$ cat src/rtl/muldiv_sequencer.sv
// muldiv_sequencer: HI/LO owner; sequences multi-cycle MUL/DIV and MTHI/MTLO writes.
// Latency: MUL result at accept+MUL_CYCLES, DIV at accept+DATA_BITS+1, MTHI/MTLO next cycle.
// Backpressure: start is ignored while busy; stall asks upstream to hold start/op/operands.
//
// Ports: clk/rst_n (async active-low); start/op/rs_val/rt_val command in;
//   flush cancels an in-flight MUL/DIV; rd_hilo flags an MFHI/MFLO read in decode;
//   ready/busy/stall status; done/div_zero one-cycle pulses; hi/lo register outputs.
// Option: define MULDIV_DIV_EN to build the restoring divider and the DIV state.
module muldiv_sequencer #(
  parameter int DATA_BITS  = 32,
  parameter int MUL_CYCLES = 3
) (
  input  logic                 clk,
  input  logic                 rst_n,
  input  logic                 start,
  input  logic [2:0]           op,
  input  logic [DATA_BITS-1:0] rs_val,
  input  logic [DATA_BITS-1:0] rt_val,
  input  logic                 flush,
  input  logic                 rd_hilo,
  output logic                 ready,
  output logic                 busy,
  output logic                 stall,
  output logic                 done,
  output logic                 div_zero,
  output logic [DATA_BITS-1:0] hi,
  output logic [DATA_BITS-1:0] lo
);
  localparam int N       = DATA_BITS;
  localparam int CNT_MAX = (N > MUL_CYCLES) ? N : MUL_CYCLES;
  localparam int CNT_W   = $clog2(CNT_MAX) + 1;

  localparam logic [2:0] OP_MULT  = 3'd0;
  localparam logic [2:0] OP_MULTU = 3'd1;
  localparam logic [2:0] OP_DIV   = 3'd2;
  localparam logic [2:0] OP_DIVU  = 3'd3;
  localparam logic [2:0] OP_MTHI  = 3'd4;
  localparam logic [2:0] OP_MTLO  = 3'd5;

  typedef enum logic [1:0] {S_IDLE, S_MUL, S_DIV} state_t;

  state_t           state_q, state_d;
  logic [CNT_W-1:0] cnt_q, cnt_d;
  logic [N-1:0]     hi_q, hi_d, lo_q, lo_d;
  logic [N-1:0]     a_q, a_d, b_q, b_d;
  logic             sgn_q, sgn_d;
  logic             done_q, done_d, dz_q, dz_d;

  // Full-width product of the latched operands, sign- or zero-extended.
  logic [2*N-1:0]   ext_a, ext_b, prod;
  assign ext_a = sgn_q ? {{N{a_q[N-1]}}, a_q} : {{N{1'b0}}, a_q};
  assign ext_b = sgn_q ? {{N{b_q[N-1]}}, b_q} : {{N{1'b0}}, b_q};
  assign prod  = ext_a * ext_b;

`ifdef MULDIV_DIV_EN
  // a_q is the dividend/quotient shift register, b_q the divisor magnitude.
  logic [N-1:0] rem_q, rem_d;
  logic         neg_quo_q, neg_quo_d, neg_rem_q, neg_rem_d, zdiv_q, zdiv_d;
  logic         fix_q, fix_d;
  logic         div_signed, rs_neg, rt_neg;
  logic [N:0]   shifted;
  logic [N-1:0] trial;
  logic         ge;

  assign div_signed = (op == OP_DIV);
  assign rs_neg     = div_signed & rs_val[N-1];
  assign rt_neg     = div_signed & rt_val[N-1];
  assign shifted    = {rem_q, a_q[N-1]};
  assign ge         = (shifted >= {1'b0, b_q});
  // With a zero divisor the trial always succeeds; truncation then leaves the
  // remainder equal to the dividend magnitude after the final step.
  assign trial      = shifted[N-1:0] - b_q;
`endif

  // State register
  always_ff @(posedge clk or negedge rst_n) begin
    if (!rst_n) begin
      state_q   <= S_IDLE;
      cnt_q     <= '0;
      hi_q      <= '0;
      lo_q      <= '0;
      a_q       <= '0;
      b_q       <= '0;
      sgn_q     <= 1'b0;
      done_q    <= 1'b0;
      dz_q      <= 1'b0;
`ifdef MULDIV_DIV_EN
      rem_q     <= '0;
      neg_quo_q <= 1'b0;
      neg_rem_q <= 1'b0;
      zdiv_q    <= 1'b0;
      fix_q     <= 1'b0;
`endif
    end else begin
      state_q   <= state_d;
      cnt_q     <= cnt_d;
      hi_q      <= hi_d;
      lo_q      <= lo_d;
      a_q       <= a_d;
      b_q       <= b_d;
      sgn_q     <= sgn_d;
      done_q    <= done_d;
      dz_q      <= dz_d;
`ifdef MULDIV_DIV_EN
      rem_q     <= rem_d;
      neg_quo_q <= neg_quo_d;
      neg_rem_q <= neg_rem_d;
      zdiv_q    <= zdiv_d;
      fix_q     <= fix_d;
`endif
    end
  end

  // Next-state and datapath
  always_comb begin
    state_d = state_q;
    cnt_d   = cnt_q;
    hi_d    = hi_q;
    lo_d    = lo_q;
    a_d     = a_q;
    b_d     = b_q;
    sgn_d   = sgn_q;
    done_d  = 1'b0;
    dz_d    = 1'b0;
`ifdef MULDIV_DIV_EN
    rem_d     = rem_q;
    neg_quo_d = neg_quo_q;
    neg_rem_d = neg_rem_q;
    zdiv_d    = zdiv_q;
    fix_d     = fix_q;
`endif
    case (state_q)
      S_IDLE: begin
        // A squash in the same cycle drops the command entirely.
        if (start && !flush) begin
          case (op)
            OP_MTHI: hi_d = rs_val;
            OP_MTLO: lo_d = rs_val;
            OP_MULT, OP_MULTU: begin
              a_d     = rs_val;
              b_d     = rt_val;
              sgn_d   = (op == OP_MULT);
              cnt_d   = CNT_W'(MUL_CYCLES - 1);
              state_d = S_MUL;
            end
            OP_DIV, OP_DIVU: begin
`ifdef MULDIV_DIV_EN
              a_d       = rs_neg ? -rs_val : rs_val;
              b_d       = rt_neg ? -rt_val : rt_val;
              rem_d     = '0;
              neg_quo_d = rs_neg ^ rt_neg;
              neg_rem_d = rs_neg;
              zdiv_d    = (rt_val == '0);
              fix_d     = 1'b0;
              cnt_d     = CNT_W'(N - 1);
              state_d   = S_DIV;
`else
              done_d = 1'b1;
              dz_d   = 1'b1;
`endif
            end
            default: ;
          endcase
        end
      end
      S_MUL: begin
        if (flush) begin
          state_d = S_IDLE;
        end else if (cnt_q == '0) begin
          hi_d    = prod[2*N-1:N];
          lo_d    = prod[N-1:0];
          done_d  = 1'b1;
          state_d = S_IDLE;
        end else begin
          cnt_d = cnt_q - 1'b1;
        end
      end
      S_DIV: begin
`ifdef MULDIV_DIV_EN
        if (flush) begin
          state_d = S_IDLE;
        end else if (fix_q) begin
          // Sign fix-up cycle; a zero divisor keeps the all-ones quotient.
          lo_d    = (neg_quo_q && !zdiv_q) ? -a_q : a_q;
          hi_d    = neg_rem_q ? -rem_q : rem_q;
          done_d  = 1'b1;
          dz_d    = zdiv_q;
          fix_d   = 1'b0;
          state_d = S_IDLE;
        end else begin
          rem_d = ge ? trial : shifted[N-1:0];
          a_d   = {a_q[N-2:0], ge};
          if (cnt_q == '0) fix_d = 1'b1;
          else             cnt_d = cnt_q - 1'b1;
        end
`else
        state_d = S_IDLE;
`endif
      end
      default: state_d = S_IDLE;
    endcase
  end

  // Outputs
  always_comb begin
    ready    = (state_q == S_IDLE);
    busy     = (state_q != S_IDLE);
    stall    = (state_q != S_IDLE) & (start | rd_hilo);
    done     = done_q;
    div_zero = dz_q;
    hi       = hi_q;
    lo       = lo_q;
  end

endmodule

$ cat config.mk
export PLATFORM = asap7
export DESIGN_NAME = muldiv_sequencer
export DESIGN_NICKNAME = d
export VERILOG_FILES = /design/src/rtl/muldiv_sequencer.sv
export SDC_FILE = /design/constraint.sdc
export NUM_CORES = 2
export LEC_CHECK = 0
export ABC_AREA = 1
export BUFFER_PORTS_ARGS = -buffer_cell BUFx4_ASAP7_75t_R
export CORE_ASPECT_RATIO = 1.4
export CORE_MARGIN = 3
export CORE_UTILIZATION = 31
export CORNER = WC
export DETAILED_ROUTE_END_ITERATION = 16
export SYNTH_ARGS = -nofsm -noshare
export SYNTH_HDL_FRONTEND = slang
export SYNTH_SLANG_ARGS = --single-unit
$ cat constraint.sdc
# times in ps, capacitances in fF
create_clock -name clk -period 1860 [get_ports clk]
set_clock_uncertainty 5 [all_clocks]
set_input_delay 186 -clock clk [delete_from_list [all_inputs] [get_ports clk]]
set_output_delay 186 -clock clk [all_outputs]
set_load 0.5 [all_outputs]
$ cat asap7_excerpts/config.mk
# Some lines of asap7/config.mk
# The design's config.mk overrides what is set with ?=.
export DONT_USE_CELLS          = *x1p*_ASAP7* *xp*_ASAP7*
export DONT_USE_CELLS          += SDF* ICG*
export MIN_ROUTING_LAYER       ?= M2
export MIN_CLK_ROUTING_LAYER   ?= M4
export MAX_ROUTING_LAYER       ?= M7
$ cat asap7_excerpts/tech.lef
# Some lines of asap7/lef/asap7_tech_1x_201209.lef
LAYER M2
  TYPE ROUTING ;
  DIRECTION HORIZONTAL ;
  WIDTH 0.018 ;
  PITCH 0.045 0.036 ;
END M2
LAYER M3
  TYPE ROUTING ;
  DIRECTION VERTICAL ;
  PITCH 0.036 ;
  WIDTH 0.018 ;
END M3
LAYER M4
  TYPE ROUTING ;
  DIRECTION HORIZONTAL ;
  PITCH 0.048 ;
  WIDTH 0.024 ;
END M4
LAYER M5
  TYPE ROUTING ;
  DIRECTION VERTICAL ;
  PITCH 0.048 ;
  WIDTH 0.024 ;
END M5
LAYER M6
  TYPE ROUTING ;
  DIRECTION HORIZONTAL ;
  PITCH 0.064 ;
  WIDTH 0.032 ;
END M6
LAYER M7
  TYPE ROUTING ;
  DIRECTION VERTICAL ;
  PITCH 0.064 ;
  WIDTH 0.032 ;
  TYPE ROUTING ;
  DIRECTION VERTICAL ;
END M7
# Some lines of asap7/lef/asap7sc7p5t_28_R_1x_220121a.lef
SITE asap7sc7p5t
  CLASS CORE ;
  SIZE 0.054 BY 0.270 ;
END asap7sc7p5t
$ cat asap7_excerpts/setRC.tcl
# Some lines of asap7/setRC.tcl
# Resistance in kohm and capacitance in fF, per um of wire. Final timing uses extracted values instead.
set_layer_rc -layer M2 -resistance 4.62311E-02 -capacitance 1.84542E-01
set_layer_rc -layer M3 -resistance 3.63251E-02 -capacitance 1.53955E-01
set_layer_rc -layer M4 -resistance 2.03083E-02 -capacitance 1.89434E-01
set_layer_rc -layer M5 -resistance 1.93005E-02 -capacitance 1.71593E-01
set_layer_rc -layer M6 -resistance 1.18619E-02 -capacitance 1.76146E-01
set_layer_rc -layer M7 -resistance 1.25311E-02 -capacitance 1.47030E-01
set_wire_rc -signal -resistance 3.23151E-02 -capacitance 1.73323E-01
set_wire_rc -clock -resistance 5.13971E-02 -capacitance 1.44549E-01
$ cat asap7_excerpts/cells.lib
/* Parts of the Liberty data used for synthesis and timing (excerpt, values as in the source). It
   holds, for a selection of cell families, the type with the most total area after synthesis. It
   also covers part of the worst setup path after layout. Delay tables are given for some arcs of
   that path. Of an arc's conditions, only those that set its delay on the path are kept. All files
   have the units and conditions of the first. Everything else is left out. */
/* asap7/lib/NLDM/asap7sc7p5t_AO_RVT_SS_nldm_211120.lib.gz */
library (asap7sc7p5t_AO_RVT_SS_nldm_211120) {
  delay_model : table_lookup;
  capacitive_load_unit (1,ff);
  leakage_power_unit : "1pW";
  time_unit : "1ps";
  voltage_unit : "1V";
  input_threshold_pct_fall : 50;
  input_threshold_pct_rise : 50;
  nom_temperature : 100;
  nom_voltage : 0.63;
  output_threshold_pct_fall : 50;
  output_threshold_pct_rise : 50;
  slew_lower_threshold_pct_fall : 10;
  slew_lower_threshold_pct_rise : 10;
  slew_upper_threshold_pct_fall : 90;
  slew_upper_threshold_pct_rise : 90;
  operating_conditions (PVT_0P63V_100C) {
    process : 1;
    temperature : 100;
    voltage : 0.63;
  }
  lu_table_template (delay_template_7x7_x1) {
    variable_1 : input_net_transition;
    variable_2 : total_output_net_capacitance;
  }
  cell (AOI21x1_ASAP7_75t_R) {
    area : 0.11664;
    pin (Y) {
      direction : output;
      function : "(!A1 * !B) + (!A2 * !B)";
      timing () {
        related_pin : "A1";
        timing_sense : negative_unate;
        timing_type : combinational;
        cell_rise (delay_template_7x7_x1) {
          index_1 ("5, 10, 20, 40, 80, 160, 320");
          index_2 ("0.36, 0.72, 1.44, 2.88, 5.76, 11.52, 23.04");
          values ( \
            "12.0445, 14.5027, 19.2358, 28.4941, 46.7844, 83.2488, 156.093", \
            "13.2334, 15.7095, 20.5111, 29.8034, 48.1686, 84.6802, 157.545", \
            "15.4834, 18.0804, 22.9073, 32.2839, 50.7573, 87.3244, 160.186", \
            "18.338, 21.5428, 27.2015, 37.0366, 55.6323, 92.2663, 165.26", \
            "22.2582, 26.2221, 33.3225, 45.2268, 65.6688, 102.351, 175.213", \
            "27.0795, 32.3916, 41.392, 56.5063, 81.243, 122.279, 195.439", \
            "33.5849, 40.2557, 51.9397, 71.538, 102.862, 152.812, 235.795" \
          );
        }
      }
    }
    pin (A1) {
      direction : input;
      capacitance : 1.02945;
    }
    pin (A2) {
      direction : input;
      capacitance : 0.885352;
    }
    pin (B) {
      direction : input;
      capacitance : 1.06635;
    }
  }
}
/* asap7/lib/NLDM/asap7sc7p5t_INVBUF_RVT_SS_nldm_220122.lib.gz */
library (asap7sc7p5t_INVBUF_RVT_SS_nldm_211120) {
  lu_table_template (delay_template_7x7_x1) {
    variable_1 : input_net_transition;
    variable_2 : total_output_net_capacitance;
  }
  cell (BUFx2_ASAP7_75t_R) {
    area : 0.0729;
    pin (Y) {
      direction : output;
      function : "A";
      timing () {
        related_pin : "A";
        timing_sense : positive_unate;
        timing_type : combinational;
        cell_fall (delay_template_7x7_x1) {
          index_1 ("5, 10, 20, 40, 80, 160, 320");
          index_2 ("1.44, 2.88, 5.76, 11.52, 23.04, 46.08, 92.16");
          values ( \
            "27.6902, 32.3373, 40.2369, 54.6986, 82.7959, 138.678, 250.223", \
            "29.3422, 33.9744, 41.8852, 56.3616, 84.4575, 140.361, 251.908", \
            "32.9584, 37.607, 45.5072, 60.0092, 88.1342, 144.035, 255.588", \
            "39.9892, 44.6455, 52.5143, 66.8659, 94.9252, 150.788, 262.339", \
            "51.0861, 56.051, 64.2226, 78.8034, 106.827, 162.144, 273.686", \
            "65.5947, 71.0918, 79.6918, 94.6481, 122.853, 178.479, 288.892", \
            "84.2326, 90.3932, 99.7744, 115.247, 143.56, 199.475, 310.949" \
          );
        }
      }
    }
    pin (A) {
      direction : input;
      capacitance : 0.5065;
    }
  }
  cell (INVx1_ASAP7_75t_R) {
    area : 0.04374;
    leakage_power () {
      value : 707.158;
    }
    pin (Y) {
      direction : output;
      function : "!A";
    }
    pin (A) {
      direction : input;
      capacitance : 0.578766;
    }
  }
}
/* asap7/lib/NLDM/asap7sc7p5t_SIMPLE_RVT_SS_nldm_211120.lib.gz */
library (asap7sc7p5t_SIMPLE_RVT_SS_nldm_211120) {
  lu_table_template (delay_template_7x7_x1) {
    variable_1 : input_net_transition;
    variable_2 : total_output_net_capacitance;
  }
  cell (FAx1_ASAP7_75t_R) {
    area : 0.20412;
    leakage_power () {
      value : 2874.07;
    }
    pin (CON) {
      direction : output;
      function : "(!A * !B) + (!A * !CI) + (!B * !CI)";
    }
    pin (SN) {
      direction : output;
      function : "(A * B * !CI) + (A * !B * CI) + (!A * B * CI) + (!A * !B * !CI)";
      timing () {
        related_pin : "CON";
        timing_sense : negative_unate;
        timing_type : combinational_fall;
        when : "(A * B * !CI)";
        cell_fall (delay_template_7x7_x1) {
          index_1 ("5, 10, 20, 40, 80, 160, 320");
          index_2 ("0.72, 1.44, 2.88, 5.76, 11.52, 23.04, 46.08");
          values ( \
            "12.6039, 17.5573, 27.3107, 46.6968, 85.3799, 162.684, 317.284", \
            "14.3896, 19.342, 29.1364, 48.5374, 87.2172, 164.574, 319.148", \
            "18.0133, 22.9981, 32.7617, 52.1549, 90.8735, 168.256, 322.784", \
            "24.0216, 30.1571, 40.2189, 59.6543, 98.2342, 175.656, 330.342", \
            "32.0357, 40.5144, 53.7964, 74.6572, 113.298, 190.663, 344.961", \
            "42.3928, 54.2927, 72.6105, 100.436, 142.833, 220.702, 375.271", \
            "56.4104, 72.7694, 98.4662, 136.505, 194.663, 280.695, 434.569" \
          );
        }
      }
    }
    pin (A) {
      direction : input;
      capacitance : 1.68142;
    }
    pin (B) {
      direction : input;
      capacitance : 1.83977;
    }
    pin (CI) {
      direction : input;
      capacitance : 1.3961;
    }
  }
  cell (NOR2x1_ASAP7_75t_R) {
    area : 0.08748;
    leakage_power () {
      value : 1352.53;
    }
    pin (Y) {
      direction : output;
      function : "(!A * !B)";
    }
    pin (A) {
      direction : input;
      capacitance : 0.940205;
    }
    pin (B) {
      direction : input;
      capacitance : 0.955654;
    }
  }
}
# Word level (Yosys, flattened, before mapping)
# Index checks and enable logic that the tools add are counted.
# W data, S select, Z words.
dict set report word_totals {
  regBits 139
  out_inout_bits 69
  elab_cells 69
}
dict set report op_classes {
  addsub 1
  mul 1
  eq_ne 14
  muxes 28
  bitwise_logic 2
  reduce_logical 14
}
# cell n
set ops {}
lappend ops {{$mux W32} 8}
lappend ops {{$mux W64} 2}
lappend ops {{$pmux W32 S2} 2}
lappend ops {{$mul A64 B64 Y64} 1}
lappend ops {{$mux W6} 4}
lappend ops {{$reduce_and A5 Y1} 3}
lappend ops {{$pmux W6 S2} 1}
lappend ops {{$mux W2} 4}
lappend ops {{$ne A2 B1 Y1 const B} 4}
lappend ops {{$eq A3 B2 Y1 const B} 2}
lappend ops {{$eq A3 B3 Y1 const B} 2}
lappend ops {{$logic_not A6 Y1} 1}
lappend ops {{$ne A2 B2 Y1 const B} 3}
lappend ops {{$reduce_and A3 Y1} 2}
lappend ops {{$sub A6 B1 Y6 const B} 1}
lappend ops {{$mux W1} 5}
lappend ops {{$pmux W2 S2} 1}
lappend ops {{$reduce_bool A2 Y1} 2}
lappend ops {{$reduce_or A2 Y1} 2}
lappend ops {{$eq A3 B1 Y1 const B} 1}
lappend ops {{$logic_not A3 Y1} 1}
lappend ops {{$ne A3 B3 Y1 const B} 1}
lappend ops {{$eq A2 B1 Y1 const B} 1}
lappend ops {{$logic_not A2 Y1} 1}
lappend ops {{other kinds (5)} 5}

# Logic depth before layout (Yosys ltp)
dict set report logic_depth {
  word_depth 5
  depth_mapped 42
}

# Least setup slack after synthesis
# Ideal clock, no wire load.
dict set report synth_timing {
  path_type {reg2reg}
  start {reg sgn_q}
  end {reg hi_q[27] (netlist: hi[27])}
  setup_ps 36.9
  arrival_time_ps 1924.1
  path_slack_ps -105.9
  stages_incl_launch_ff 37
  path_buffers 6
  path_cell_list {DFFASRHQNx1 BUFx12f INVx4 BUFx12f BUFx6f BUFx2 BUFx2 AND2x2 XNOR2x2 INVx1 FAx1 BUFx2 INVx1 XOR2x2 INVx1 FAx1 INVx2 FAx1 XOR2x2 XOR2x2 FAx1 INVx1 FAx1 INVx1 FAx1 INVx1 FAx1 XOR2x2 AND2x2 AND2x2 AND2x2 AND2x2 AO21x1 AO31x2 OR2x2 NAND2x1 AOI21x1}
}
dict set report synth_via {
  elab_chain_len 5
  elab_cells_between_ends 6
  cone_classes {mul: 1; mux: 5}
}
# element line
set synth_lines {}
lappend synth_lines {{start: declaration} 46} ;# logic sgn_q, sgn_d;
lappend synth_lines {{start signal: assignment} 101} ;# sgn_q <= sgn_d;
lappend synth_lines {{$mux W64 (on tied branches)} {51, 52}}
lappend synth_lines {{$mul A64 B64 Y64 (*)} 53} ;# assign prod = ext_a * ext_b;
lappend synth_lines {{$mux W32 (*)} 169} ;# end else if (cnt_q == '0) begin
lappend synth_lines {{$mux W32 (*)} 167} ;# if (flush) begin
lappend synth_lines {{$pmux W32 S2 (*)} 132} ;# case (state_q)
lappend synth_lines {{end signal: assignment} 97} ;# hi_q <= hi_d;
lappend synth_lines {{end: declaration} 44} ;# logic [N-1:0] hi_q, hi_d, lo_q, lo_d;
# Every way passes the cells marked *; elsewhere a longest branch is shown, timed or not. The select of a mux whose other input is x is not followed.
# A chain may end at the register's enable or synchronous reset.

# Final worst setup path
dict set report layout_timing {
  start {reg b_q[31]}
  end {reg hi_q[26] (netlist: hi[26])}
}
dict set report layout_via {
  elab_chain_len 5
}
# element line
set layout_lines {}
lappend layout_lines {{start: declaration} 45} ;# logic [N-1:0] a_q, a_d, b_q, b_d;
lappend layout_lines {{start signal: assignment} 83} ;# b_q <= '0;
lappend layout_lines {{start signal: assignment} 100} ;# b_q <= b_d;
lappend layout_lines {{$mux W64} 52} ;# assign ext_b = sgn_q ? {{N{b_q[N-1]}}, b_q} : {{N{1'b0}}, b_q};
lappend layout_lines {{$mul A64 B64 Y64} 53}
lappend layout_lines {{$mux W32} 169}
lappend layout_lines {{$mux W32} 167}
lappend layout_lines {{$pmux W32 S2} 132}
# No other way between the ends. The select of a mux whose other input is x is not followed.

# Use of the excerpt's cells after synthesis
# cell n total_area_um2
set synth_cells_by_type {}
lappend synth_cells_by_type {FAx1 1210 246.985}
lappend synth_cells_by_type {NOR2x1 1236 108.125}
lappend synth_cells_by_type {INVx1 2327 101.783}
lappend synth_cells_by_type {BUFx2 318 23.182}
lappend synth_cells_by_type {AOI21x1 74 8.631}
lappend synth_cells_by_type {{other types (36)} 1998 278.186}
lappend synth_cells_by_type {{all cells} 7163 766.893}

# Slew, load and delay along the final worst setup path
# With extracted wires. A load is pins plus wire; the timer also models wire resistance, so a delay can differ from the table's value at that load.
dict set report layout_launch {
  path_type {reg2reg}
  launch_clk_at_ps 90.9
}
# cell arc edge_in_out wire_delay_in_ps input_transition_ps fanout load_cap_fF cell_delay_ps out_arrival_ps
set layout_path_arcs {}
lappend layout_path_arcs {DFFASRHQNx1 {CLK -> QN} {rise -> rise} 0.0 18.8 2 2.54 98.9 189.8}
lappend layout_path_arcs {INVx2 {A -> Y} {rise -> fall} 0.2 58.0 7 6.40 38.3 228.3}
lappend layout_path_arcs {BUFx2 {A -> Y} {fall -> fall} 0.2 44.8 3 4.40 49.6 278.1}
lappend layout_path_arcs {NAND2x1 {A -> Y} {fall -> rise} 1.4 31.7 2 4.65 50.0 329.5}
lappend layout_path_arcs {NOR2x2 {B -> Y} {rise -> fall} 0.8 79.3 3 5.00 42.8 373.0}
lappend layout_path_arcs {FAx1 {B -> CON} {fall -> rise} 1.3 47.1 2 2.75 70.0 444.3}
lappend layout_path_arcs {FAx1 {CON -> SN} {rise -> fall} 0.0 109.1 2 2.18 53.2 497.5}
lappend layout_path_arcs {INVx1 {A -> Y} {fall -> rise} 0.4 108.7 2 2.84 55.6 553.6}
lappend layout_path_arcs {FAx1 {B -> CON} {rise -> fall} 0.2 68.1 2 2.73 61.8 615.5}
lappend layout_path_arcs {FAx1 {CON -> SN} {fall -> rise} 0.0 75.6 2 2.41 56.2 671.7}
lappend layout_path_arcs {INVx1 {A -> Y} {rise -> fall} 0.5 128.8 2 1.95 44.4 716.6}
lappend layout_path_arcs {NAND2x1 {A -> Y} {fall -> rise} 0.1 50.0 2 5.42 61.8 778.5}
lappend layout_path_arcs {{(+16 left out)} n/a n/a n/a n/a n/a n/a n/a n/a}
lappend layout_path_arcs {AO21x1 {B -> Y} {fall -> fall} 0.1 40.8 2 1.16 42.5 1586.1}
lappend layout_path_arcs {AO21x1 {B -> Y} {fall -> fall} 0.1 19.8 2 1.17 37.7 1623.9}
lappend layout_path_arcs {AO21x1 {B -> Y} {fall -> fall} 0.1 19.7 2 1.39 39.1 1663.0}
lappend layout_path_arcs {AO221x1 {B2 -> Y} {fall -> fall} 0.1 21.9 1 1.20 49.7 1712.9}
lappend layout_path_arcs {AOI21x1 {B -> Y} {fall -> rise} 0.1 23.9 1 0.81 21.1 1734.0}
lappend layout_path_arcs {INVx1 {A -> Y} {rise -> fall} 0.1 25.6 2 2.73 25.4 1759.5}
lappend layout_path_arcs {AOI21x1 {A2 -> Y} {fall -> rise} 0.5 33.4 2 2.12 31.0 1791.0}
lappend layout_path_arcs {INVx1 {A -> Y} {rise -> fall} 0.3 43.1 2 1.33 23.3 1814.6}
lappend layout_path_arcs {AO21x1 {A2 -> Y} {fall -> fall} 0.1 24.1 2 1.74 40.0 1854.7}
lappend layout_path_arcs {AOI21x1 {A1 -> Y} {fall -> rise} 0.2 25.5 1 1.22 22.5 1877.3}
lappend layout_path_arcs {OAI21x1 {B -> Y} {rise -> fall} 0.1 53.9 1 0.99 25.4 1902.8}
lappend layout_path_arcs {AOI21x1 {A2 -> Y} {fall -> rise} 0.1 26.4 1 0.60 19.2 1922.1}
dict set report layout_path_end {
  arrival_time_ps 1922.2
  required_ps 1926.8
  path_slack_ps 4.7
}

==> metrics.txt <==
via count=57082; final core occ=34.6%; Reg clk slew, reported paths=21 ps; Num Clock Sinks=138; Residual DRC=0; layout cell share with drive strength beyond 1=26.6%; Yosys warning count=1; # IOs=141; outcome=finished, final reports clean; largest net degree at the start of global routing=89; Final Max Slew Viols=0; Die W=48.0 um; Slew HR=8.84%; pre-CTS setup slack=-77.7 ps; final setup vio count=0; Port-buffer cells=140; CTS Hold Buffers Added=0; most common cell after layout, fill and taps aside=INVx1; placement row count=217; crit-path leading delay family=adder cells; CTS tree=done; Buf/Inv on CP=11; max_cap viols=0; Synth area leaders=FAx1, NOR2x1, INVx1; Post-synth ARST share=100%; Die Ht=64.9 um; register area share after synthesis=6.82%; Num CTS Buffers=17; Mean Syn Cell Area=0.107 um^2; CP startpoint kind=flop; Hold Path Class=reg2reg; slowest CP cell=FAx1; worst-path maximum fanout=7; global-route usage over all layers=9.12%; Hold Crit Depth=1; Final WS setup=4.67 ps; grt total ovfl=0; Initial Utilization=31.2%; dominant cell type by area after synthesis=FAx1; Hold Path End=cnt_q[5]; CTS Root Cell=BUFx16f; DRT antenna net count=0; Max H-tree Level=4; TritonRoute pass-1 iters=4; DRT iter0 DRCs=1083; FF-to-FF setup slack=5 ps; Netlist cell types=41; Fin. Hold Viols=0; synthesis-to-layout area growth=11.1%; worst skew pair latency=108 ps; Crit Reg-Reg Startpoint=b_q[31]; mapped cell area=767 um^2; drt via density=6.77; fmax=539 MHz; vias in the first global route=55275; Final period util=99.7%; detailed placer's ending HPWL=20900 um; FF-to-FF End=hi[26]; routed length per instance=2.82 um; Critical Path AT=1922 ps; HP Start=cnt_q[5]; WS Path Type=reg2reg; reg2reg path depth=35; Worst Path Required=1927 ps; RSZ-0062 raised after global routing=true; synthesized flop and latch total=138; Ant. Diodes=0; synthesized instance count=7163; Max clock buf depth=2; core area=0.00246 mm^2; first-pass GRT wire length=34200 um; Layout Nets=9152; most frequent cells in the layout=INVx1, NOR2x1, FAx1, XOR2x2, BUFx2; critical path capture point type=flop; total die area=0.00312 mm^2; Post-Route WL=23800 um; Synth top area share=32.2%; max incr delay on CP=123 ps; worst-margin pin slew=292 ps; Main synth FF type=DFFASRHQNx1; min Tclk post-route=1855 ps; routability cong.=0.656
-- sequential cells by signal, indices dropped and copies added (netlist names) --
name,count
div_zero,1
state_q,1
sgn_q,1
a_q,32
lo,32
hi,32
done,1
b_q,32
cnt_q,6
-- how the worst max path moves through the flow --
| stage | start | to | slack, ps | cells past startpoint |
|---|---|---|---|---|
| 6_report | b_q[31] | hi[26] | 5 | 35 |
| 5_1_grt | a_q[31] | hi[22] | -55 | 40 |
| 4_1_cts | sgn_q | hi[22] | -7 | 37 |
| 3_5_place_dp | a_q[31] | hi[26] | -78 | 36 |
| 3_3_place_gp | sgn_q | hi[22] | -72 | 34 |
| 2_1_floorplan | sgn_q | hi[27] | 2 | 36 |
-- timing repair --
| action | 4_1_cts | 5_1_grt |
|---|---|---|
| endpoints found under the setup margin | 17 | 26 |
| pin swaps | 59 | 136 |
| endpoints found under the hold margin | 0 | 0 |
| resized for setup | 25 | 58 |
| gates cloned | 0 | 2 |
| setup buffers | 28 | 66 |
-- stage by stage --
stage | TNS [ps] | cells | hold WS (ps) | instance area (um^2)
global route | -477 | 8426 | 81.7 | 852
CTS | -6.63 | 8361 | 76.8 | 845
floorplan | 0 | 7300 | 72.6 | 773
finish | 0 | 8426 | 77.0 | 852
global placement | -640 | 8302 | 76.4 | 832
detailed placement | -750 | 8302 | 76.7 | 832
-- cells in the mapped netlist (3+ instances only) --
master / number
INVx1: 2327
OA22x2: 3
BUFx3: 8
INVx2: 11
AOI21x1: 74
AO32x1: 54
AND2x2: 316
NOR2x2: 4
BUFx2: 318
OAI21x1: 77
BUFx12f: 3
MAJx2: 80
OR3x1: 15
AO221x1: 12
XOR2x2: 596
NAND3x1: 4
AND3x1: 67
FAx1: 1210
AOI22x1: 34
AO21x1: 277
AND2x4: 3
DFFASRHQNx1: 138
BUFx6f: 5
OAI22x1: 4
NAND2x1: 138
XNOR2x2: 88
OA21x2: 34
OR2x2: 6
XOR2x1: 6
NOR2x1: 1236
-- cell type report --
type,count,area [um^2]
well taps,543,15.8
tie cells,138,6.04
flip-flops and latches,138,52.3
inverters,2339,103
multi-input cells,4348,587
repair buffers,888,77.4
fillers,12042,1610
clock buffers,17,7.32
clock inverters,15,3.18
-- cell families after synthesis --
kind of cell / share of synthesized area [%]
buffers and inverters: 16.7
and+or+nand+nor: 20.6
adders and majority gates: 33.6
xor gates and xnor gates: 14.5
AOI/OAI and AO/OA: 7.83
DFF: 6.82
other: 0.00570
-- per-layer routing --
layer / wire [um] / part of all wire [%] / global-route usage, %
M5: 1790 / 7.5 / 4.13
M6: 1 / 0.0042 / 0.00196
M2: 6180 / 26 / 16.1
M3: 13600 / 57 / 22.0
M7: 21 / 0.088 / 0.0652
M4: 2200 / 9.3 / 1.46
-- worst reg2reg max path: cells and delay by family (launching register included) --
family / cells / stage delay (ps)
AO/OA/AOI/OAI: 11 / 366
XOR/XNOR: 2 / 116
adder cells (fa/ha/maj): 7 / 644
buffers and inverters: 11 / 431
flip-flops: 1 / 99
AND/OR/NAND/NOR: 4 / 175
Power is not shown: default switching activity piles up to over one toggle a cycle in this logic, so the estimate is an artifact.
